<file path="config.mk">
export PLATFORM = ihp-sg13g2
export DESIGN_NAME = multi_cycle_arithmetic_unit
export DESIGN_NICKNAME = d
export VERILOG_FILES = /design/src/rtl/multi_cycle_arithmetic_unit.sv
export SDC_FILE = /design/constraint.sdc
export NUM_CORES = 1
export LEC_CHECK = 0
export BUFFER_PORTS_ARGS = -buffer_cell sg13g2_buf_1
export CORE_UTILIZATION = 50
export CTS_CLUSTER_DIAMETER = 100
export CTS_CLUSTER_SIZE = 7
export DETAILED_ROUTE_END_ITERATION = 12
export PLACE_DENSITY = 0.66
export SETUP_SLACK_MARGIN = 0.1
export SLEW_MARGIN = 20
export SYNTH_ARGS = -nofsm -noshare
export SYNTH_HDL_FRONTEND = slang
export SYNTH_SLANG_ARGS = --single-unit
</file>
<file path="constraint.sdc">
create_clock -name clock -period 3.48 [get_ports clock]
set_input_delay 0.348 -clock clock [delete_from_list [all_inputs] [get_ports clock]]
set_output_delay 0.348 -clock clock [all_outputs]
set_load 0.03 [all_outputs]
</file>
<file path="src/rtl/multi_cycle_arithmetic_unit.sv">
// multi_cycle_arithmetic_unit: valid/ready integer ALU, single-cycle logic/shift/compare ops plus
// WIDTH-iteration shift-add multiply and restoring divide on operand magnitudes.
module multi_cycle_arithmetic_unit #(
  parameter int WIDTH = 32
) (
  input  logic             clock,
  input  logic             reset_n,
  input  logic             flush,
  input  logic             in_valid,
  output logic             in_ready,
  input  logic [3:0]       op,
  input  logic [WIDTH-1:0] operand1,
  input  logic [WIDTH-1:0] operand2,
  output logic             out_valid,
  input  logic             out_ready,
  output logic [WIDTH-1:0] result_lo,
  output logic [WIDTH-1:0] result_hi,
  output logic             divide_by_zero
);
  localparam int SW = $clog2(WIDTH);
  typedef enum logic [1:0] {IDLE, COMPUTE, DONE} state_t;
  state_t r_state, w_next;
  logic [3:0] r_op;
  logic [WIDTH-1:0] r_x, r_hi, r_lo, w_alu, w_ma, w_mb, w_nx_hi, w_nx_lo, w_df;
  logic [SW-1:0] r_cnt, w_sh;
  logic r_neg_lo, r_neg_hi, r_dz;
  logic w_acc, w_mc, w_sgn, w_an, w_bn, w_last, w_ge, w_div;
  logic [WIDTH:0] w_sum, w_rs;
  logic [2*WIDTH-1:0] w_prod;

  assign in_ready = reset_n && !flush && (r_state == IDLE || (r_state == DONE && out_ready));
  assign w_acc = in_valid && in_ready;
  assign w_mc = op >= 4'd11 && op <= 4'd14;
  assign w_sgn = op == 4'd11 || op == 4'd13;
  assign w_an = w_sgn && operand1[WIDTH-1];
  assign w_bn = w_sgn && operand2[WIDTH-1];
  assign w_ma = w_an ? -operand1 : operand1;
  assign w_mb = w_bn ? -operand2 : operand2;
  assign w_sh = operand1[SW-1:0];
  assign w_last = r_cnt == SW'(WIDTH - 1);
  assign w_div = r_op == 4'd13 || r_op == 4'd14;
  assign out_valid = r_state == DONE;
  assign divide_by_zero = out_valid && r_dz;
  assign result_lo = r_lo;
  assign result_hi = r_hi;

  always_comb begin
    w_alu = '0;
    case (op)
      4'd0:    w_alu = operand1 + operand2;
      4'd1:    w_alu = operand1 - operand2;
      4'd2:    w_alu = $unsigned($signed(operand2) >>> w_sh);
      4'd3:    w_alu = operand2 >> w_sh;
      4'd4:    w_alu = operand2 << w_sh;
      4'd5:    w_alu = operand1 & operand2;
      4'd6:    w_alu = operand1 | operand2;
      4'd7:    w_alu = operand1 ^ operand2;
      4'd8:    w_alu = ~(operand1 | operand2);
      4'd9:    w_alu = WIDTH'($signed(operand1) < $signed(operand2));
      4'd10:   w_alu = WIDTH'(operand1 < operand2);
      default: w_alu = '0;
    endcase
  end

  // Multiply: {hi,lo} starts as {0, multiplier}; each step adds r_x into hi on lo[0] and shifts right.
  assign w_sum = {1'b0, r_hi} + (r_lo[0] ? {1'b0, r_x} : '0);
  assign w_prod = {w_sum, r_lo[WIDTH-1:1]};
  // Divide: lo shifts dividend bits out into the partial remainder in hi and quotient bits in.
  assign w_rs = {r_hi, r_lo[WIDTH-1]};
  assign w_ge = w_rs >= {1'b0, r_x};
  assign w_df = w_rs[WIDTH-1:0] - r_x;

  always_comb begin
    {w_nx_hi, w_nx_lo} = (w_last && r_neg_lo) ? -w_prod : w_prod;
    if (w_div) begin
      w_nx_hi = w_ge ? w_df : w_rs[WIDTH-1:0];
      w_nx_lo = {r_lo[WIDTH-2:0], w_ge};
      if (w_last) begin
        w_nx_hi = r_neg_hi ? -w_nx_hi : w_nx_hi;
        w_nx_lo = r_neg_lo ? -w_nx_lo : w_nx_lo;
      end
    end
  end

  always_ff @(posedge clock or negedge reset_n) begin
    if (!reset_n) r_state <= IDLE;
    else r_state <= w_next;
  end

  always_comb begin
    w_next = IDLE;
    if (!flush)
      w_next = r_state == COMPUTE ? (w_last ? DONE : COMPUTE) :
               w_acc ? (w_mc ? COMPUTE : DONE) :
               (r_state == DONE && !out_ready) ? DONE : IDLE;
  end

  // A zero divisor leaves quotient all ones and the remainder equal to |dividend|, so only
  // the quotient sign fix is suppressed to return the raw dividend in hi.
  always_ff @(posedge clock or negedge reset_n) begin
    if (!reset_n) begin
      r_op <= '0;
      r_x <= '0;
      r_hi <= '0;
      r_lo <= '0;
      r_cnt <= '0;
      r_neg_lo <= 1'b0;
      r_neg_hi <= 1'b0;
      r_dz <= 1'b0;
    end else if (w_acc) begin
      r_op <= op;
      r_x <= w_mb;
      r_hi <= '0;
      r_lo <= w_mc ? w_ma : w_alu;
      r_cnt <= '0;
      r_neg_lo <= (w_an ^ w_bn) && |operand2;
      r_neg_hi <= w_an;
      r_dz <= (op == 4'd13 || op == 4'd14) && ~|operand2;
    end else if (r_state == COMPUTE && !flush) begin
      r_hi <= w_nx_hi;
      r_lo <= w_nx_lo;
      r_cnt <= r_cnt + 1'b1;
    end
  end
endmodule

</file>
==> flow_summary_export.csv, run 1 <==
group,metric,value,unit
run_status,outcome,"finished with violations",
run_status,violations,"max-fanout violations",
power_and_ir_drop,pwr-share-seq,0.355,
layout,final-seq-area,0.00540,sq mm
layout,multi_input_area,0.0317,sq mm
logic_synthesis,synth_most_common_cell,"nor2_1",
floorplan,initial_core_util,0.510,
global_route,grtUsagemetal2,0.363,
logic_synthesis,synth_top_area_share,0.126,
run,maxCapViolCount,0,
clock_network,cts_tree,"built",
clock_network,cts_root_buffer,"buf_16",
timing,setup_violations,0,
timing,fin_crit_sh,0.942,
logic_synthesis,syn_area_per_cell,11.0,sq um
floorplan,die_w,327,microns
timing,setup_tns,0,ps
layout,nFillCells,5320,
clock_network,clk_pin_slew,30,ps
global_route,grt_pass1_wl,185000,microns
routing,drc,0,
routing,vias,28600,
layout,layout-drive-gt1-share,0.0281,
power_and_ir_drop,p_sw_frac,0.390,
timing,finalCriticalPeriod,3280,ps
routing,drt-pass1-iter-count,5,
power_and_ir_drop,intPower,3.64,mW
power_and_ir_drop,power.switching,2.33,mW
logic_synthesis,synth-main-ff-cell,"dfrbpq_1",
floorplan,row_count,76,
clock_network,h-tree-depth,4,
hold_path,hp-class,"reg2reg",
logic_synthesis,yosysUniqueCellTypes,43,
power_and_ir_drop,pwr-share-comb,0.463,
timing,fmax,305,MHz
timing,worst_pin_slew,484,ps
floorplan,io_pins,140,
logic_synthesis,syn_area,0.0427,sq mm
timing,final.setup_skew,21.5,ps
clock_network,cts-buffers-inserted,17,
logic_synthesis,syn_inst,3866,
global_route,grt_antenna_before_repair,0,
logic_synthesis,yosys_warnings,1,
logic_synthesis,synth_fp_nets,3939,
routing,vias_per_cell,7.10,
global_route,metal4_usage,0.0109,
critical_path,arrival,3370,ps
layout,fin_nets,4099,
logic_synthesis,ys_ff_latch,110,
floorplan,dieHeight,327,microns
timing,drv_slew,0,
placed_design,hpwl,104000,microns
floorplan,coreArea,0.0837,sq mm
power_and_ir_drop,pwr-share-clk,0.182,
power_and_ir_drop,p_leak,2640,nW
timing,grt_setup_unrepaired,"true",
clock_network,hold_buffers,0,
routing,routed_wl,124000,microns
floorplan,tap_cells,0,
clock_network,cts.path.max_buffers,2,
routing,wl_per_cell,30.8,microns
floorplan,dieArea,0.107,sq mm
logic_synthesis,synth_area_leaders,"dfrbpq_1 13%, o21ai_1 8.8%, xnor2_1 8.2%",
power_and_ir_drop,ir_worst_vdd,5.20,mV
routing,first_iter_violations,2593,
critical_path,worstPathRequired,3570,ps
critical_path,worst-path-max-fanout,7,
layout,final_core_util,0.518,
layout,n_antenna_cell,0,
global_route,grt.overflow.total,0,
power_and_ir_drop,powerDensity,138,mW/mm^2
global_route,metal3_usage,0.226,
clock_network,clkSinkCount,110,
placed_design,io_buffers,139,
logic_synthesis,yosys.area.top_type,"dfrbpq_1",
placed_design,place.gp.congestion,0.611,
global_route,grt_pass1_vias,26400,
logic_synthesis,yosysSeqAreaShare,0.126,
critical_path,path_class,"reg2reg",
timing,relSlewSlack,0.807,
timing,timing.final.hold_violations,0,
global_route,grt_max_degree,17,
timing,drv_fanout,1,
critical_path,cp-end-kind,"flop",
global_route,top_usage_layer,"Metal2",
layout,area_growth,1.57,%
clock_network,clk_latency,230,ps
global_route,grt_use_total,0.147,
logic_synthesis,synth_commonest_cells,"473 x nor2_1, 455 x nand2_1, 413 x o21ai_1",
routing,ant_nets,0,
critical_path,critPathLaunchType,"flop",
==> path summary, 6_finish.rpt <==
path | slack, ps | to | cells past startpoint | start
setup / recovery | 200 | result_hi[31] | 19 | result_hi[0]
hold / removal | 290 | r_op[0] | 2 | r_op[0]
setup reg to reg | 200 | result_hi[31] | 19 | result_hi[0]
hold reg to reg | 290 | r_op[0] | 2 | r_op[0]
max in group asynchronous | 1650 | result_lo[8] | 6 | reset_n
min in group asynchronous | 450 | result_hi[20] | 1 | reset_n
==> cell type report <==
type                    count  area share
clock inverters             2    0.000251
repair buffers            633       0.107
flip-flops and latches    110       0.125
inverters                 136      0.0175
multi-input cells        3128       0.732
clock buffers              17      0.0178
==> through the flow <==
stage / instance area (sq um) / setup slack, ps / hold WS [ps] / power [mW] / cells
2_1_floorplan: 42700 / 246 / 262 / 4.24 / 3866
3_3_place_gp: 42200 / 128 / 283 / 4.78 / 3980
3_5_place_dp: 42200 / 34.7 / 287 / 4.79 / 3980
4_1_cts: 43000 / 101 / 273 / 5.89 / 4002
5_1_grt: 43300 / 36.5 / 210 / 6.30 / 4026
6_report: 43300 / 202 / 291 / 5.97 / 4026
==> flip-flops by register name (all words and copies together) (netlist names) <==
register,count
r_cnt,5
r_dz,1
r_neg_hi,1
r_neg_lo,1
r_op,4
r_state,2
r_x,32
result_hi,32
result_lo,32
==> cells in the final DEF, fill, tap and decap left out, types with 3 or more instances in the layout <==
cell type,count
nor3_2,11
buf_2,34
nand3b_1,19
or4_1,15
inv_2,4
and2_1,71
a21oi_1,328
nor2_1,473
nor2_2,5
a21o_1,79
dfrbpq_2,4
nand2b_2,4
or2_1,36
nand2b_1,81
nor4_1,39
a221oi_1,103
and3_1,16
xnor2_1,241
and4_1,10
nor3_1,103
mux2_1,125
nand3_1,112
buf_1,599
mux4_1,3
a22oi_1,106
nor2b_1,64
buf_16,17
nor4_2,15
a21oi_2,7
o21ai_1,413
nand2_1,454
or3_1,31
nand4_1,55
dfrbpq_1,106
inv_1,132
xor2_1,99
==> cells by family (layout without fill, tap and decap cells) <==
logic type | count (synthesis) | count (layout) | synth area share
AO/OA/AOI/OAI | 1037 | 1037 | 0.245
multiplexers | 130 | 130 | 0.0568
XOR/XNOR | 340 | 340 | 0.116
flip-flops | 110 | 110 | 0.126
AND/OR/NAND/NOR | 1621 | 1621 | 0.324
buffers and inverters | 628 | 788 | 0.132
==> power by group through the flow <==
stage          clock [mW]  combinational, mW  sequential [mW]
6_report             1.09               2.76             2.12
5_1_grt              1.15               3.01             2.14
4_1_cts              1.10               2.68             2.11
3_5_place_dp            0               2.67             2.13
3_3_place_gp            0               2.66             2.13
2_1_floorplan           0               2.15             2.10
==> metal layers <==
| metal | part of all wire | wire length, microns |
|---|---|---|
| Metal2 | 0.46 | 56900 |
| Metal4 | 0.10 | 12600 |
| Metal5 | 0.0036 | 450 |
| Metal3 | 0.44 | 54000 |
==> timing repair <==
item                                    4_1_cts  5_1_grt
pin swaps                                     3       21
resized for setup                             1       27
endpoints found under the setup margin        4       23
setup buffers                                 3       24
==> worst max-delay path, stage by stage (launching register included) <==
cell      delay [ps]
dfrbpq_1         230
a21o_1           130
a21o_1           140
a221oi_1         140
buf_2            170
nor3_2            80
or4_1            280
a221oi_1         230
a221oi_1         160
nor3_2           140
nand4_1          130
buf_2            120
nor4_2           170
nand4_1          130
buf_2            120
or4_1            240
o21ai_1          130
nand4_1          150
mux2_1           160
nand4_1          100
No activity file was read; power rests on OpenSTA's default activity.
==> run 2, diff against run 1 <==
==> constraint.sdc (replaced) <==
create_clock -name clock -period 3.4 [get_ports clock]
set_input_delay 0.34 -clock clock [delete_from_list [all_inputs] [get_ports clock]]
set_output_delay 0.34 -clock clock [all_outputs]
set_load 0.03 [all_outputs]
==> run 2 against run 1 <==
  * The run still ends with max-fanout violations unresolved
  * Largest cell class unchanged
  * Maximum frequency grew 0.15%
  * Final area grew 1.8%
  * Final cell count grew 1.9%
  * Clock power is essentially flat
  * Critical endpoint unchanged
==> flow_summary_export.csv, run 2 (synthesis results as in run 1) <==
group,metric,value,unit
timing,timing.final.hold_violations,0,
timing,setup_tns,0,ps
layout,final_common_cell,"buf_1",
run_status,outcome,"finished with violations",
placed_design,io_buffers,139,
power_and_ir_drop,intPower,3.77,mW
clock_network,cts_root_buffer,"buf_16",
power_and_ir_drop,powerDensity,140,mW/mm^2
timing,grt_setup_unrepaired,"true",
clock_network,cts_tree,"built",
power_and_ir_drop,pwr-share-clk,0.182,
routing,ant_nets,0,
routing,drc,0,
floorplan,tap_cells,0,
global_route,grt.overflow.total,0,
global_route,grt_use_total,0.147,
floorplan,coreArea,0.0837,sq mm
critical_path,arrival,3360,ps
power_and_ir_drop,power.switching,2.42,mW
global_route,grt_pass1_vias,26300,
power_and_ir_drop,p_leak,2580,nW
clock_network,cts.path.max_buffers,2,
critical_path,worstPathRequired,3490,ps
timing,drv_slew,0,
global_route,grt_antenna_before_repair,0,
layout,fin_nets,4177,
timing,fin_crit_sh,0.963,
critical_path,worst-path-max-fanout,7,
timing,timing.hold.ws,291,ps
power_and_ir_drop,p_sw_frac,0.391,
run,maxCapViolCount,0,
timing,relSlewSlack,0.809,
timing,worst_pin_slew,478,ps
power_and_ir_drop,total_power,6.20,mW
routing,drt-pass1-iter-count,7,
timing,finalCriticalPeriod,3270,ps
critical_path,cp_slowest_cell,"or4_1",
clock_network,clkSinkCount,110,
critical_path,path_cells,"and3_2 -> a21o_1 -> a221oi_1 -> buf_2 -> buf_1 -> nor3_2 -> nor3_1 -> nor4_2 -> nand4_1 -> nor4_2 -> buf_2 -> nand4_1 -> buf_2 -> nor4_2 -> nand4_1 -> buf_2 -> or4_1 -> o21ai_1 -> nand4_1 -> mux2_1 -> nand4_1",
placed_design,place.gp.congestion,0.607,
layout,final_core_util,0.527,
critical_path,critPathLaunchType,"flop",
floorplan,io_pins,140,
power_and_ir_drop,pwr-share-comb,0.472,
layout,n_antenna_cell,0,
critical_path,path_class,"reg2reg",
hold_path,hp-class,"reg2reg",
clock_network,h-tree-depth,4,
clock_network,clk_latency,230,ps
critical_path,path_buf_inv,5,
power_and_ir_drop,pwr-share-seq,0.346,
critical_path,cp-end-kind,"flop",
run_status,violations,"max-fanout violations",
critical_path,crit_path_max_incr_delay,240,ps
clock_network,cts-buffers-inserted,17,
floorplan,dieArea,0.107,sq mm
floorplan,initial_core_util,0.510,
critical_path,crit_top_cell,"nand4_1",
timing,fmax,306,MHz
layout,area_growth,3.37,%
global_route,grt_pass1_wl,185000,microns
layout,layout-drive-gt1-share,0.0344,
routing,routed_wl,125000,microns
layout,final_cell_area,0.0441,sq mm
placed_design,hpwl,104000,microns
routing,vias_per_cell,7.00,
timing,setup_violations,0,
critical_path,crit_family,"simple AND/OR/NAND/NOR gates",
timing,final.setup_skew,8.99,ps
placed_design,place_area,0.0426,sq mm
floorplan,dieHeight,327,microns
routing,vias,28700,
floorplan,die_w,327,microns
clock_network,clk_pin_slew,30,ps
power_and_ir_drop,ir_worst_vdd,6.21,mV
timing,drv_fanout,1,
routing,first_iter_violations,2545,
floorplan,row_count,76,
layout,layout_common_cells,"669 x buf_1, 471 x nor2_1, 453 x nand2_1",
routing,wl_per_cell,30.4,microns
global_route,grt_max_degree,17,
==> run 2: metrics by stage <==
step | setup slack [ps] | instances
floorplan | 166 | 3866
global route | -100 | 4104
global placement | -23.0 | 4025
finish | 127 | 4104
CTS | 103 | 4059
detailed placement | -29.4 | 4025
==> run 2: worst paths after layout <==
path	startpoint	endpoint	cells after the start	slack, ps
max in group asynchronous	reset_n	result_lo[11]	5	2020
setup reg to reg	result_hi[0]	result_hi[31]	21	130
hold / removal	r_op[1]	r_op[1]	2	290
min in group asynchronous	reset_n	r_x[27]	2	580
setup / recovery	result_hi[0]	result_hi[31]	21	130
hold reg to reg	r_op[1]	r_op[1]	2	290
==> run 2: worst register-to-register path: stages (launching register included) <==
cell      delay, ps
dfrbpq_2        210
and3_2          160
a21o_1          100
a221oi_1         80
buf_2           140
buf_1            90
nor3_2          120
nor3_1          100
nor4_2          170
nand4_1         200
nor4_2          160
buf_2           120
nand4_1         120
buf_2           120
nor4_2          180
nand4_1         170
buf_2           130
or4_1           240
o21ai_1         140
nand4_1         150
mux2_1          170
nand4_1          90
==> run 2: metal layers <==
metal	routed length [microns]	global-route usage	vias up
Metal5	291	0	-
Metal2	58200	0.362	13400
Metal3	53900	0.225	1626
Metal4	12400	0.0134	41
Metal1	-	-	13700
==> run 2: power by group through the flow <==
stage / Combinational [mW] / Clock, mW / Sequential [mW]
floorplan: 2.20 / 0 / 2.15
global placement: 2.77 / 0 / 2.15
detailed placement: 2.79 / 0 / 2.15
CTS: 2.81 / 1.13 / 2.14
global route: 3.18 / 1.18 / 2.16
finish: 2.92 / 1.12 / 2.15
==> run 2: timing repair <==
| item | in CTS | in global routing |
|---|---|---|
| hold buffers | 0 | 0 |
| setup buffers | 15 | 45 |
| endpoints found under the setup margin | 16 | 30 |
| pin swaps | 18 | 48 |
| gates resized for setup | 9 | 46 |
==> run 2: cell type report <==
cell class              instances  area, sq um
repair buffers                711         5350
clock buffers                  17          771
flip-flops and latches        110         5410
clock inverters                 2         10.9
inverters                     136          764
fillers                      5373        39600
multi-input cells            3128        31800
